===== src/rtl/boot_pkg.sv =====
// ---------------------------------------------------------------------------
// boot_pkg
//
// Shared definitions for the UART boot loader:
//   state_t          - boot loader FSM states
//   ACK_BYTE_DEFAULT - default byte sent after a successful load
//   ERR_BYTE_DEFAULT - default byte sent when the length is rejected
//   WORD_IDX_W       - width of the imem word index (covers 0..256)
// ---------------------------------------------------------------------------
package boot_pkg;

    typedef enum logic [2:0] {
        LEN_HI = 3'd0,
        LEN_LO = 3'd1,
        DATA   = 3'd2,
        WRITE  = 3'd3,
        ACK    = 3'd4,
        ERR_TX = 3'd5,
        RUN    = 3'd6,
        HALT   = 3'd7
    } state_t;

    localparam logic [7:0] ACK_BYTE_DEFAULT = 8'hAA;
    localparam logic [7:0] ERR_BYTE_DEFAULT = 8'hEE;

    localparam int WORD_IDX_W = 9;

endpackage


===== src/rtl/boot_loader_if.sv =====
// ---------------------------------------------------------------------------
// boot_loader_if
//
// Bundles the rx FIFO read side, the tx FIFO write side and the imem write
// port that the boot loader owns during boot.
//   uart_rx_data  rx FIFO head byte (first-word-fall-through)
//   empty         rx FIFO empty
//   uart_rd_en    pop the rx FIFO this cycle
//   uart_tx_data  byte to push into the tx FIFO
//   full          tx FIFO full
//   uart_wr_en    push uart_tx_data this cycle
//   imem_we       imem write strobe
//   imem_addr     word-aligned imem byte address
//   imem_wdata    imem write data
//
// master: the boot loader side. slave: the FIFO / memory side.
// ---------------------------------------------------------------------------
interface boot_loader_if #(
    parameter int ADDR_W = 10
);

    logic [7:0]        uart_rx_data;
    logic              empty;
    logic              uart_rd_en;
    logic [7:0]        uart_tx_data;
    logic              full;
    logic              uart_wr_en;
    logic              imem_we;
    logic [ADDR_W-1:0] imem_addr;
    logic [31:0]       imem_wdata;

    modport master (
        input  uart_rx_data,
        input  empty,
        input  full,
        output uart_rd_en,
        output uart_tx_data,
        output uart_wr_en,
        output imem_we,
        output imem_addr,
        output imem_wdata
    );

    modport slave (
        output uart_rx_data,
        output empty,
        output full,
        input  uart_rd_en,
        input  uart_tx_data,
        input  uart_wr_en,
        input  imem_we,
        input  imem_addr,
        input  imem_wdata
    );

endinterface


===== src/rtl/word_assembler.sv =====
// ---------------------------------------------------------------------------
// word_assembler
//
// Big-endian byte-to-word shift register. The first byte shifted in after
// reset (or after a completed word) ends up in bits [31:24].
//   clk      system clock
//   rst      synchronous active-high reset; clears word and byte count
//   byte_in  byte to shift in
//   shift    shift byte_in in and advance the byte count
//   word     assembled 32-bit word
//   last     high while the next shift completes a word (byte count == 3)
// ---------------------------------------------------------------------------
module word_assembler (
    input  logic        clk,
    input  logic        rst,
    input  logic [7:0]  byte_in,
    input  logic        shift,
    output logic [31:0] word,
    output logic        last
);

    logic [1:0] byte_cnt;

    // The counter wraps 3 -> 0 on the fourth shift, so no explicit clear is
    // needed between words.
    always_ff @(posedge clk) begin
        if (rst) begin
            word     <= '0;
            byte_cnt <= '0;
        end else if (shift) begin
            word     <= {word[23:0], byte_in};
            byte_cnt <= byte_cnt + 2'd1;
        end
    end

    assign last = (byte_cnt == 2'd3);

endmodule


===== src/rtl/boot_loader.sv =====
// ---------------------------------------------------------------------------
// boot_loader
//
// Loads a program from the UART rx FIFO into instruction memory and keeps
// the CPU in reset until the load finishes. Host protocol: a 2-byte
// big-endian word count N, then N big-endian 32-bit words.
// After a good load it sends ACK_BYTE and hands both FIFOs to the CPU as a
// combinational pass-through. A count above MAX_WORDS sends ERR_BYTE and
// halts with the CPU still in reset.
//
// Ports:
//   clk, rst          system clock, synchronous active-high reset
//   bus (master)      rx FIFO, tx FIFO and imem write port
//   cpu_uart_rd_en    CPU rx pop request (only honoured in RUN)
//   cpu_uart_tx_data  CPU tx byte (only honoured in RUN)
//   cpu_uart_wr_en    CPU tx push request (only honoured in RUN)
//   cpu_rst           active-high CPU reset
//   done              load complete, CPU running
//   error             length rejected, halted
// ---------------------------------------------------------------------------
module boot_loader
    import boot_pkg::*;
#(
    parameter int         MAX_WORDS = 256,
    parameter int         ADDR_W    = 10,
    parameter logic [7:0] ACK_BYTE  = ACK_BYTE_DEFAULT,
    parameter logic [7:0] ERR_BYTE  = ERR_BYTE_DEFAULT
) (
    input  logic                 clk,
    input  logic                 rst,
    boot_loader_if.master        bus,
    input  logic                 cpu_uart_rd_en,
    input  logic [7:0]           cpu_uart_tx_data,
    input  logic                 cpu_uart_wr_en,
    output logic                 cpu_rst,
    output logic                 done,
    output logic                 error
);

    state_t                  state;
    state_t                  state_next;

    logic [15:0]             len;
    logic [WORD_IDX_W-1:0]   word_idx;

    logic                    rd_en;
    logic                    wr_en;
    logic [7:0]              tx_data;
    logic                    we;
    logic                    shift;
    logic                    latch_hi;
    logic                    latch_lo;

    logic [31:0]             word;
    logic                    last;

    logic [15:0]             len_rx;
    logic [15:0]             last_idx;
    logic                    word_last;
    logic [WORD_IDX_W+1:0]   byte_addr;

    // Full count as it will look once the low byte currently at the FIFO
    // head is latched; lets LEN_LO decide its successor in the same cycle.
    assign len_rx    = {len[15:8], bus.uart_rx_data};

    // N is never 0 in WRITE (N==0 skips straight to ACK), so N-1 is safe.
    assign last_idx  = len - 16'd1;
    assign word_last = ({{(16-WORD_IDX_W){1'b0}}, word_idx} == last_idx);
    assign byte_addr = {word_idx, 2'b00};

    word_assembler u_word_assembler (
        .clk     (clk),
        .rst     (rst),
        .byte_in (bus.uart_rx_data),
        .shift   (shift),
        .word    (word),
        .last    (last)
    );

    always_ff @(posedge clk) begin
        if (rst) begin
            state    <= LEN_HI;
            len      <= '0;
            word_idx <= '0;
        end else begin
            state <= state_next;
            if (latch_hi) begin
                len[15:8] <= bus.uart_rx_data;
            end
            if (latch_lo) begin
                len[7:0] <= bus.uart_rx_data;
            end
            if (we) begin
                word_idx <= word_idx + 1'b1;
            end
        end
    end

    always_comb begin
        state_next = state;
        rd_en      = 1'b0;
        wr_en      = 1'b0;
        tx_data    = 8'h00;
        we         = 1'b0;
        shift      = 1'b0;
        latch_hi   = 1'b0;
        latch_lo   = 1'b0;

        case (state)
            LEN_HI: begin
                rd_en    = !bus.empty;
                latch_hi = !bus.empty;
                if (!bus.empty) begin
                    state_next = LEN_LO;
                end
            end

            LEN_LO: begin
                rd_en    = !bus.empty;
                latch_lo = !bus.empty;
                if (!bus.empty) begin
                    if (len_rx == 16'd0) begin
                        state_next = ACK;
                    end else if (len_rx > 16'(MAX_WORDS)) begin
                        state_next = ERR_TX;
                    end else begin
                        state_next = DATA;
                    end
                end
            end

            DATA: begin
                rd_en = !bus.empty;
                shift = !bus.empty;
                if (!bus.empty && last) begin
                    state_next = WRITE;
                end
            end

            WRITE: begin
                we         = 1'b1;
                state_next = word_last ? ACK : DATA;
            end

            // tx_data is held for the whole state so it stays stable while
            // the tx FIFO is full.
            ACK: begin
                tx_data = ACK_BYTE;
                wr_en   = !bus.full;
                if (!bus.full) begin
                    state_next = RUN;
                end
            end

            ERR_TX: begin
                tx_data = ERR_BYTE;
                wr_en   = !bus.full;
                if (!bus.full) begin
                    state_next = HALT;
                end
            end

            RUN: begin
                rd_en   = cpu_uart_rd_en;
                wr_en   = cpu_uart_wr_en;
                tx_data = cpu_uart_tx_data;
            end

            HALT: begin
                state_next = HALT;
            end

            default: begin
                state_next = LEN_HI;
            end
        endcase

        // While rst is held the registered state may still be stale, so the
        // FIFO and imem strobes are forced quiet independently of state.
        if (rst) begin
            rd_en    = 1'b0;
            wr_en    = 1'b0;
            tx_data  = 8'h00;
            we       = 1'b0;
            shift    = 1'b0;
            latch_hi = 1'b0;
            latch_lo = 1'b0;
        end
    end

    assign bus.uart_rd_en   = rd_en;
    assign bus.uart_wr_en   = wr_en;
    assign bus.uart_tx_data = tx_data;

    // Address and data are zeroed outside WRITE so imem sees a clean bus.
    assign bus.imem_we    = we;
    assign bus.imem_addr  = we ? ADDR_W'(byte_addr) : '0;
    assign bus.imem_wdata = we ? word : 32'h0;

    assign cpu_rst = rst || (state != RUN);
    assign done    = !rst && (state == RUN);
    assign error   = !rst && (state == HALT);

endmodule


===== src/flat_wrapper.sv =====
// flat-port wrapper written by rule: the top's interface ports become plain ports
module boot_loader_flat import boot_pkg::*;
#(
    parameter int         MAX_WORDS = 256,
    parameter int         ADDR_W    = 10,
    parameter logic [7:0] ACK_BYTE  = ACK_BYTE_DEFAULT,
    parameter logic [7:0] ERR_BYTE  = ERR_BYTE_DEFAULT
)
  (clk, rst, cpu_uart_rd_en, cpu_uart_tx_data, cpu_uart_wr_en, cpu_rst, done, error, bus_uart_rx_data, bus_empty, bus_full, bus_uart_rd_en, bus_uart_tx_data, bus_uart_wr_en, bus_imem_we, bus_imem_addr, bus_imem_wdata);
  boot_loader_if #(.ADDR_W(ADDR_W)) bus_i ();
  input  logic clk;
  input  logic rst;
  input  logic cpu_uart_rd_en;
  input  logic [7:0] cpu_uart_tx_data;
  input  logic cpu_uart_wr_en;
  output logic cpu_rst;
  output logic done;
  output logic error;
  input wire logic [$bits(bus_i.uart_rx_data)-1:0] bus_uart_rx_data;
  input wire logic [$bits(bus_i.empty)-1:0] bus_empty;
  input wire logic [$bits(bus_i.full)-1:0] bus_full;
  output wire logic [$bits(bus_i.uart_rd_en)-1:0] bus_uart_rd_en;
  output wire logic [$bits(bus_i.uart_tx_data)-1:0] bus_uart_tx_data;
  output wire logic [$bits(bus_i.uart_wr_en)-1:0] bus_uart_wr_en;
  output wire logic [$bits(bus_i.imem_we)-1:0] bus_imem_we;
  output wire logic [$bits(bus_i.imem_addr)-1:0] bus_imem_addr;
  output wire logic [$bits(bus_i.imem_wdata)-1:0] bus_imem_wdata;
  assign bus_i.uart_rx_data = bus_uart_rx_data;
  assign bus_i.empty = bus_empty;
  assign bus_i.full = bus_full;
  assign bus_uart_rd_en = bus_i.uart_rd_en;
  assign bus_uart_tx_data = bus_i.uart_tx_data;
  assign bus_uart_wr_en = bus_i.uart_wr_en;
  assign bus_imem_we = bus_i.imem_we;
  assign bus_imem_addr = bus_i.imem_addr;
  assign bus_imem_wdata = bus_i.imem_wdata;
  boot_loader #(.MAX_WORDS(MAX_WORDS), .ADDR_W(ADDR_W), .ACK_BYTE(ACK_BYTE), .ERR_BYTE(ERR_BYTE)) u_core (.clk(clk), .rst(rst), .bus(bus_i), .cpu_uart_rd_en(cpu_uart_rd_en), .cpu_uart_tx_data(cpu_uart_tx_data), .cpu_uart_wr_en(cpu_uart_wr_en), .cpu_rst(cpu_rst), .done(done), .error(error));
endmodule

===== config.mk =====
export PLATFORM = asap7
export DESIGN_NAME = boot_loader_flat
export DESIGN_NICKNAME = d
export VERILOG_FILES = /design/src/rtl/boot_pkg.sv /design/src/rtl/boot_loader_if.sv /design/src/rtl/word_assembler.sv /design/src/rtl/boot_loader.sv /design/src/flat_wrapper.sv
export SDC_FILE = /design/constraint.sdc
export NUM_CORES = 1
export LEC_CHECK = 0
export BUFFER_PORTS_ARGS = -buffer_cell BUFx3_ASAP7_75t_R
export CAP_MARGIN = 40
export CORE_UTILIZATION = 55
export CORNER = BC
export CTS_CLUSTER_SIZE = 10
export DETAILED_ROUTE_END_ITERATION = 10
export GPL_ROUTABILITY_DRIVEN = 0
export MAX_ROUTING_LAYER = M5
export PLACE_DENSITY = 0.88
export SLEW_MARGIN = 20
export SYNTH_ARGS = -nofsm -noshare
export SYNTH_HDL_FRONTEND = slang
export SYNTH_HIERARCHICAL = 1
export SYNTH_MINIMUM_KEEP_SIZE = 0
export SYNTH_SLANG_ARGS = --single-unit

===== constraint.sdc =====
# times in ps, capacitances in fF
create_clock -name clk -period 290 [get_ports clk]
set_input_delay 43.5 -clock clk [delete_from_list [all_inputs] [get_ports clk]]
set_output_delay 43.5 -clock clk [all_outputs]
set_load 1 [all_outputs]

Word-level counts from Yosys, hierarchy flattened
Cells that the tools add are included.
- logic and storage cells: 63
- output and inout bits: 56
- bits in registers: 62
- input port bits: 22
- muxes and demuxes: 25
- $add $sub $neg: 3
- order comparisons: 1
- equality and inequality tests: 15
- reduce and logical (&&, ||, !) cells: 13
- operators with widths (operator ; count):
    two-way mux 32 bit ; 1
    two-way mux 3 bit ; 8
    one-hot mux 8 bit (3 select lines) ; 1
    one-hot mux 3 bit (7 select lines) ; 1
    equality test 9 x 16 -> 1 bit ; 1
    > comparator 16 x 9 -> 1 bit, second input constant ; 1
    logical NOT 16 bit ; 1
    subtractor 16 x 1 -> 16 bit, second input constant ; 1
    equality test 3 bit, second input constant ; 4
    two-way mux 1 bit ; 10
    two-way mux 10 bit ; 1
    adder 9 x 1 -> 9 bit, second input constant ; 1
    two-way mux 8 bit ; 1
    inequality test 2 bit, second input constant ; 4
    nonzero test 7 bit ; 1
    equality test 3 x 2 -> 1 bit, second input constant ; 2
    AND reduction 6 bit ; 1
    one-hot mux 1 bit (2 select lines) ; 2
    equality test 3 x 1 -> 1 bit, second input constant ; 1
    logical AND 1 bit ; 3
    logical NOT 1 bit ; 3
    logical NOT 3 bit ; 1
    inequality test 3 bit, second input constant ; 1
    OR reduction 3 bit ; 1
    5 further kinds ; 5

Depth between registers and ports, before layout
Gate-level depths: netlist (run 1).
- depth in word-level cells: 5
- gate-level depth with buffers: 8
- gate-level depth less buffers: 6

Hierarchy
The synthesis (run 1) kept the hierarchy.
- by module, submodules not included (module ; area an instance (µm²) ; cells each ; times used ; seq. area each (µm²)):
    boot_loader ; 30.589 ; 270 ; 1 ; 8.165
    word_assembler ; 20.252 ; 148 ; 1 ; 9.914

Worst setup path before layout (run 1)
OpenSTA, ideal clock, no wires.
- path type: reg2reg
- start point: reg u_core.state[2]
- end point: reg u_core.word_idx[8]
- required time: 275.0 ps
- stages on the path, launching flop included: 9
- arrival: 206.6 ps
- library setup time: 15.0 ps
- path slack: 68.3 ps
- period minus slack after synthesis: 221.7 ps
- buffers on the path: 2
- path through: DFFHQNx1 -> BUFx6f -> INVx4 -> OR4x1 -> BUFx4f -> OR4x1 -> OR3x1 -> XOR2x2 -> AND2x2
- cells in the longest elaborated chain, start to end: 3
- RTL lines (item ; line ; source):
    start, declared ; boot_loader.sv:40 ; state_t state;
    start signal, assigned ; boot_loader.sv:86 ; state <= state_next;
    equality test 3 x 2 -> 1 bit ; boot_loader.sv:109 ; case (state)
    two-way mux 1 bit ; boot_loader.sv:109 ;
    two-way mux 1 bit ; boot_loader.sv:180 ; if (rst) begin
    end signal, assigned ; boot_loader.sv:94 ; word_idx <= word_idx + 1'b1;
    end, declared ; boot_loader.sv:44 ; logic [WORD_IDX_W-1:0] word_idx;
Every way passes these cells.
A chain may end at the register's enable or synchronous reset.

Final worst setup path (run 1)
- start point: reg u_core.state[2]
- end point: out bus_imem_wdata[15]
- cells in the longest elaborated chain, start to end: 4
- RTL lines (item ; line ; source):
    equality test 3 x 2 -> 1 bit ; boot_loader.sv:109 ;
    two-way mux 1 bit ; boot_loader.sv:109 ;
    two-way mux 1 bit ; boot_loader.sv:180 ;
    two-way mux 32 bit ; boot_loader.sv:198 ; assign bus.imem_wdata = we ? word : 32'h0;
    end, declared ; flat_wrapper.sv:27 ; output wire logic [$bits(bus_i.imem_wdata)-1:0] bus_imem_wdata;
Every way passes these cells.

==> results of run 1 <==
## cells by family after synthesis
logic type	count (synthesis)	synth area share [%]
and+or+nand+nor	159	28.8
buffers and inverters	93	11.8
AOI/OAI and AO/OA	83	17.5
DFF	62	35.6
xor gates and xnor gates	19	5.99
adders and majority gates	1	0.258
other	1	0.0860
## how the worst max path moves through the flow
stage	depth (start not counted)	start	slack [ps]	end
detailed placement	6	u_core/state[2]	45	bus_imem_wdata[15]
finish	6	u_core/state[2]	15	bus_imem_wdata[15]
global placement	6	u_core/state[2]	51	bus_imem_wdata[21]
floorplan	8	u_core/state[2]	68	u_core/word_idx[8]
global route	6	u_core/state[2]	5	bus_imem_wdata[13]
CTS	5	u_core/state[1]	0.8	bus_imem_wdata[15]
## what timing repair did
| item | in CTS | in global routing |
|---|---|---|
| pin swaps | 0 | 0 |
| gates resized for setup | 2 | 1 |
| endpoints found under the setup margin | 33 | 32 |
| endpoints found under the hold margin | 0 | 0 |
| setup buffers | 1 | 3 |
## metal layers
layer	GRT usage, %	part of all wire (%)
M2	18.2	39
M3	17.8	50
M4	2.54	8.0
M5	3.06	3.6
M6	-	0
M7	-	0
## layout make-up
class,count,area share (%)
sequential,62,30.4
clock buffer,11,2.57
tie,2,0.147
clock inverter,5,1.22
tap,70,3.43
multi-input combinational,262,44.9
inverter,63,4.94
timing repair buffer,84,12.4
## synthesized netlist by cell type, types with 10 or more instances
master	count	area (um^2)
AND3x1_ASAP7_75t_R	11	0.962
NAND2x1_ASAP7_75t_R	38	3.32
INVx1_ASAP7_75t_R	61	2.67
BUFx2_ASAP7_75t_R	22	1.60
OR3x1_ASAP7_75t_R	24	2.10
XNOR2x2_ASAP7_75t_R	13	2.08
AND4x1_ASAP7_75t_R	10	1.02
NOR2x1_ASAP7_75t_R	12	1.05
AO21x1_ASAP7_75t_R	29	2.54
OA211x2_ASAP7_75t_R	33	3.85
DFFHQNx1_ASAP7_75t_R	62	18.1
AND2x2_ASAP7_75t_R	47	4.11
## state kept, by name, indices dropped and copies added (netlist names)
register,count
u_core/u_word_assembler/byte_cnt,2
u_core/u_word_assembler/word,32
u_core/state,3
u_core/len,16
u_core/word_idx,9
## through the flow
stage	cells	hold slack [ps]	power (uW)	util, %
final	559	9.40	852	66.0
after global routing	559	6.03	872	66.0
after CTS	556	8.24	848	65.6
after detailed placement	539	49.9	563	63.0
after global placement	539	49.1	559	63.0
after floorplan	419	47.1	544	-
## critical path, delay by kind of cell (launching register included)
family	cells	cell delay, ps
buf+inv	4	60
flops	1	51
simple gates	2	62
## power by group
group	leakage (uW)	total, uW	switching (uW)	internal, uW
registers	0.0103	371	20.6	350
logic	0.0308	185	84.6	101
clock network	0.00172	296	147	149
total	0.0428	852	252	600
==> impl.org, run 1 <==
** Critical path
- Critical path's slowest cell :: DFFHQNx2_ASAP7_75t_R
- Of all nets on the critical path, the largest fanout is 35.
- On the worst path, the slowest cell contributes a delay of 51 ps.
- The worst register-to-register path has a depth of 7.
- STA classifies the critical path endpoint as an output port.
- Startpoint type of the worst setup path :: flip-flop
- Reg-to-reg startpoint :: u_core/state[1]
- Crit path top cell by count :: BUFx3_ASAP7_75t_R
- Setup slack on the worst reg-to-reg path comes out at 64 ps.
- Cells traversed along the worst timing path :: INVx4, OR4x2, INVx1, BUFx3, AND2x2, BUFx3
- Worst reg2reg path endpoint :: u_core/u_word_assembler/word[3]
- Critical path start-end classification :: flip-flop to output port
- Critical Path RT :: 247 ps
- Crit path DAT :: 231 ps

** Floorplanning
- The initialized floorplan defines 35 standard-cell rows.
- For this design the top-level I/O count stands at 78.
- In this run the standard cell core region covers 90.3 um^2.
- In this run the vertical extent of the chip is 11.6 um.
- The die is 11.6 um wide.
- Die area :: 135 um^2
- Starting density of the core :: 56.3%

** Power
- Power density cells :: 14,300 mW/mm^2
- VDD IR max :: 0.00398 V
- Leakage component of the power :: 0.0428 uW

** Flow run
- Count of maximum capacitance violations :: 0

** Detailed routing
- Summed over all nets, wire length on M3 after detailed routing comes to 465 um.
- The final route contains 3,637 vias.
- Wire segments on M4 add up to 75 um in the final route.
- For this run, the detailed router's first-pass iteration total came to 3.
- Antenna violation net count after detailed routing :: 0
- For this run, design rule violations remaining after detail routing come to 0.
- Wires add up to 936 um.
- Routed length per instance :: 1.67 um
- Starting DRC count in detailed routing :: 93
- Total routed wire length on the M2 layer :: 361 um
- After detailed routing, the number of vias per cell comes to 6.51.

** Timing
- Setup total negative slack :: 0 ps
- Unrepaired setup endpoints after global routing :: no
- Final Max Tran Viols :: 0
- The worst pin sits at a relative slew slack of 58.5%.
- Setup clock skew after layout :: 4.28 ps
- In the post-route analysis, the smallest setup slack over all paths is 15.4 ps.
- Fin crit period :: 275 ps
- Based on the critical path, the design can be clocked at up to 3640 MHz.
- Final-report hold violation count :: 0
- Setup Viol. Count Final :: 0
- Of the available clock period, the critical path in the final layout requires 94.7%.
- At the pin with the least slew margin, the transition time is 133 ps.

** Clock tree
- Number of buffers between clock root and the deepest sink :: 2
- Hold buffers post-CTS :: 0
- CTS Root Buffer Type :: BUFx2_ASAP7_75t_R
- Clock input transition at the sequential cells of the worst setup and hold paths :: 30 ps
- TritonCTS built the clock tree.
- For the worst-skew pair, the clock arrives at the later sink with an insertion delay of 47 ps.
- The clock net in this run drives a total of 62 sinks.
- The H-tree was split into 3 levels.
- In this run, CTS created clock tree buffers numbering 9.

** Layout
- In the layout the commonest cells are BUFx3_ASAP7_75t_R, INVx1_ASAP7_75t_R, DFFHQNx1_ASAP7_75t_R.
- Sequential cell area :: 18.1 um^2
- The multi-input combinational cells in the finished layout cover a total of 26.7 um^2.
- Leaving out fill and tap cells, the most frequent cell in the layout is BUFx3_ASAP7_75t_R.
- After filler insertion, the fill cell instance count of the layout stands at 473.
- Synth-to-Final Area Change :: 17.2%
- Antenna diode count :: 0
- Share of layout cells above drive strength 1 :: 43.6%
- In the final design database the tool counted 506 nets.
- The finished cells cover 59.6 um^2.

** GRT
- The first global-routing pass estimated 1.54 mm of wire.
- The number of global-route vias before repair is 3,500.
- Global routing consumed, over all layers together, 11.1% of the routing resources.
- Pin count of the biggest net entering global routing :: 51
- Final global-route overflow total :: 0

** Synthesis
- Summing every instance area after synthesis gives 50.8 um^2.
- Post-synthesis sequential area ratio :: 35.6%
- Share of async-settable or async-resettable flops after synthesis :: 0%
- Most used flip-flop cell after synthesis :: DFFHQNx1_ASAP7_75t_R
- Post-synthesis area per instance :: 0.122 um^2
- During synthesis, Yosys emitted a total of 34 warnings.
- Synthesis handed over a netlist of 418 instances.
- The synthesized design contains 62 register bits.
- In this run, distinct cell masters in the synthesized netlist total 32.

** Placed design
- DPL Wire Length :: 695 um
- Buffers placed on the I/O ports in this run total 75.
- Placement-stage cell area :: 56.9 um^2
- Before CTS, the worst setup slack after placement is 45.5 ps.

** Status
- Run status :: complete, no violations

** Min path
- The worst hold path belongs to the class primary input to flip-flop.
- For hold timing, the worst endpoint is u_core/len[2].
- The worst hold path passes through 2 cells.
- Worst Hold Launch :: bus_uart_rx_data[2]
Power figures use the tool's default switching activity.
==> inputs of run 2 (changes only) <==
==> constraint.sdc (replaced) <==
# times in ps, capacitances in fF
create_clock -name clk -period 290 [get_ports clk]
set_input_delay 14.5 -clock clk [delete_from_list [all_inputs] [get_ports clk]]
set_output_delay 14.5 -clock clk [all_outputs]
set_load 1 [all_outputs]
==> run 2 against run 1 <==
Against the previous run:
- largest cell class unchanged
- sequential cell count stayed put
- sequential share of layout area decreased by 0.28 points
- clock-buffer cell count decreased by 2
- highest routed layer unchanged
==> impl.org, run 2 (synthesis gave the netlist of run 1 again) <==
** Status
- Run status :: complete, no violations

** Timing
- The final-report setup violation count came to 0 (unchanged).
- The worst slew margin relative to its limit was 59.8% (+1.3 points).
- Fin crit period :: 278 ps (+3.26 ps)
- Final-report hold violation count :: 0 (unchanged)
- The worst-case clock skew came to 4.51 ps (+0.229 ps).
- Maximum clock rate :: 3600 MHz (-1.2%)
- Slew at the pin closest to its max-slew limit :: 129 ps (-4.10 ps)
- The slack of the critical path was 12.2 ps (-3.26 ps).
- Setup total negative slack :: 0 ps (unchanged)
- Final Max Tran Viols :: 0 (unchanged)
- Setup repair after global routing left no endpoint under its margin.
- Portion of the clock cycle consumed by the worst path in the final layout :: 95.8% (+1.1 points)

** Layout
- The number of diodes added for antenna fixing came to 0 (unchanged).
- Share of layout cells above drive strength 1 :: 44.8% (+1.3 points)
- Biggest regs :: u_core/u_word_assembler/word: 32 flops, u_core/len: 16 flops, u_core/word_idx: 9 flops
- Synth-to-Final Area Change :: 18.2%
- The final cell count without fillers came to 574 (+2.7%).
- More flip-flops sit in one register than any other, and that register is u_core/u_word_assembler/word.
- The number of flip-flops in the largest register is 32 (unchanged).
- The final net count is 521 (+3.0%).
- In the layout the commonest cells are BUFx3_ASAP7_75t_R, INVx1_ASAP7_75t_R, DFFHQNx1_ASAP7_75t_R.
- The library cell used most frequently in the layout, excluding fill and tap cells, is BUFx3_ASAP7_75t_R.
- The final instance area is 60.1 um^2 (+0.86%).

** GRT
- The pin count of the biggest net entering global routing came to 49 (-3.9%).
- Number of global-route vias before repair :: 3,488 (-0.34%)
- The global-route wire length before repair is 1.57 mm (+1.6%).
- The aggregate global routing overflow came to 0 (unchanged).
- The total track usage came to 11.5% (+0.34 points).

** Min path
- The startpoint identified for the worst hold timing path is bus_full.
- The number of stages on the worst hold path came to 4 (+2).
- The min-delay analysis places its worst path in the category primary input to flip-flop.
- End of the worst hold path :: u_core/state[1]

** Critical path
- The worst setup slack for register-to-register paths is 61 ps (-3 ps).
- The critical path is of the flip-flop to output port type.
- The required time at the endpoint of the critical path was 276 ps (+29 ps).
- The worst register-to-register path ends at u_core/word_idx[8].
- Path depth of the worst reg2reg path :: 5 (-2)
- Crit path DAT :: 263 ps (+32 ps)
- Largest driver fanout on the critical path :: 32 (-8.6%)
- Type of destination of the critical path :: output port
- The worst setup path is launched from a flip-flop.
- Reg-to-reg startpoint :: u_core/state[1]

** Clock tree
- Number of buffers created by CTS :: 9 (unchanged)
- The number of clock sinks is 62 (unchanged).
- CTS tree :: built
- The count of H-tree levels built during CTS came to 3 (unchanged).
- Number of buffers between clock root and the deepest sink :: 2 (unchanged)
- The clock slew at the register clock pins of the worst setup and hold paths came to 27 ps (-3 ps).
- The insertion delay to the later sink of the worst-skew pair is 48 ps (about the same).
- The tree is rooted in a BUFx2_ASAP7_75t_R.

** Detailed routing
- Antenna violation net count after detailed routing :: 0 (unchanged)
- The count of TritonRoute iterations in the first routing pass was 4 (+1).
- DRC violations left :: 0 (unchanged)
- Starting DRC count in detailed routing :: 121 (+30%)
- Routed length per instance :: 1.68 um (about the same)
- Via count normalized by instance count :: 6.52 (+0.23%)
- The detailed-route via count came to 3,743 (+2.9%).
- The total wire length came to 962 um (+2.8%).

** Power
- Leakage component of the power :: 0.0422 uW (-1.2%)
- Power density cells :: 12,800 mW/mm^2 (-11%)
- The peak supply drop is 0.00348 V (-13%).

** Floorplanning
- Total I/O pin count :: 78 (unchanged)
- The core region area is 90.3 um^2 (unchanged).
- Starting density of the core :: 56.3% (unchanged)
- The die area came to 135 um^2 (unchanged).
- The vertical die dimension was 11.6 um (unchanged).
- The die extent in x is 11.6 um (unchanged).
- The number of cell rows came to 35 (unchanged).

** Placed design
- Port bufs :: 75 (unchanged)
- The placed standard-cell area came to 56.9 um^2 (unchanged).
- Place WS :: 54.2 ps (+8.72 ps)
- DPL Wire Length :: 707 um (+1.8%)
- Count of placed standard cells including taps :: 539 (unchanged)

** Flow run
- The count of max-cap constraint violations came to 0 (unchanged).
-- run 2: how the worst max path moves through the flow --
stage,from,endpoint,slack [ps],depth (start not counted)
3_5_place_dp,u_core/state[2],u_core/word_idx[8],54,6
4_1_cts,u_core/state[2],bus_imem_wdata[22],9,6
6_report,u_core/state[1],bus_imem_wdata[13],12,5
3_3_place_gp,u_core/state[2],u_core/word_idx[8],59,6
5_1_grt,u_core/state[1],bus_imem_wdata[13],2,5
2_1_floorplan,u_core/state[2],u_core/word_idx[8],68,8
-- run 2: layout make-up --
type | count | area, um^2
Tap cell | 70 | 2.04
Tie cell | 2 | 0.0875
Timing Repair Buffer | 99 | 8.44
Multi-Input combinational cell | 262 | 26.7
Fill cell | 454 | 30.2
Clock inverter | 7 | 1.11
Clock buffer | 9 | 0.656
Sequential cell | 62 | 18.1
Inverter | 63 | 2.95
-- run 2: critical path: stages, from the launching register on --
cell                  delay [ps]
DFFHQNx1_ASAP7_75t_R          64
OR4x1_ASAP7_75t_R             50
INVx1_ASAP7_75t_R             23
BUFx3_ASAP7_75t_R             33
AND2x2_ASAP7_75t_R            23
BUFx3_ASAP7_75t_R             12
-- run 2: where the power goes --
group          total (uW)  switching [uW]  internal, uW
sequential            373            22.9           350
clock                 210             148          61.8
combinational         185            82.6           102
total                 768             254           514
-- run 2: stage by stage --
step | hold slack [ps] | utilization [%] | total power [uW]
CTS | 1.48 | 66.5 | 767
global route | 0.713 | 66.5 | 786
detailed placement | 32.3 | 63.0 | 562
floorplan | 18.1 | - | 544
finish | 2.63 | 66.5 | 768
global placement | 32.2 | 63.0 | 559
-- run 2: timing repair --
item                       4_1_cts  5_1_grt
hold endpoints to repair        26        0
setup endpoints to repair        0       26
hold buffers                    19        0
setup buffers                    0        0
resized for setup                0        1
-- run 2: layer usage --
metal / routed length, um / up-vias / track usage, % / share of wire [%]
M7: 0 / - / - / 0
M4: 93 / 45 / 3.67 / 9.7
M1: - / 1534 / - / -
M2: 360 / 1954 / 18.8 / 37
M3: 474 / 210 / 17.8 / 49
M5: 34 / 0 / 2.69 / 3.5
M6: 0 / 0 / - / 0
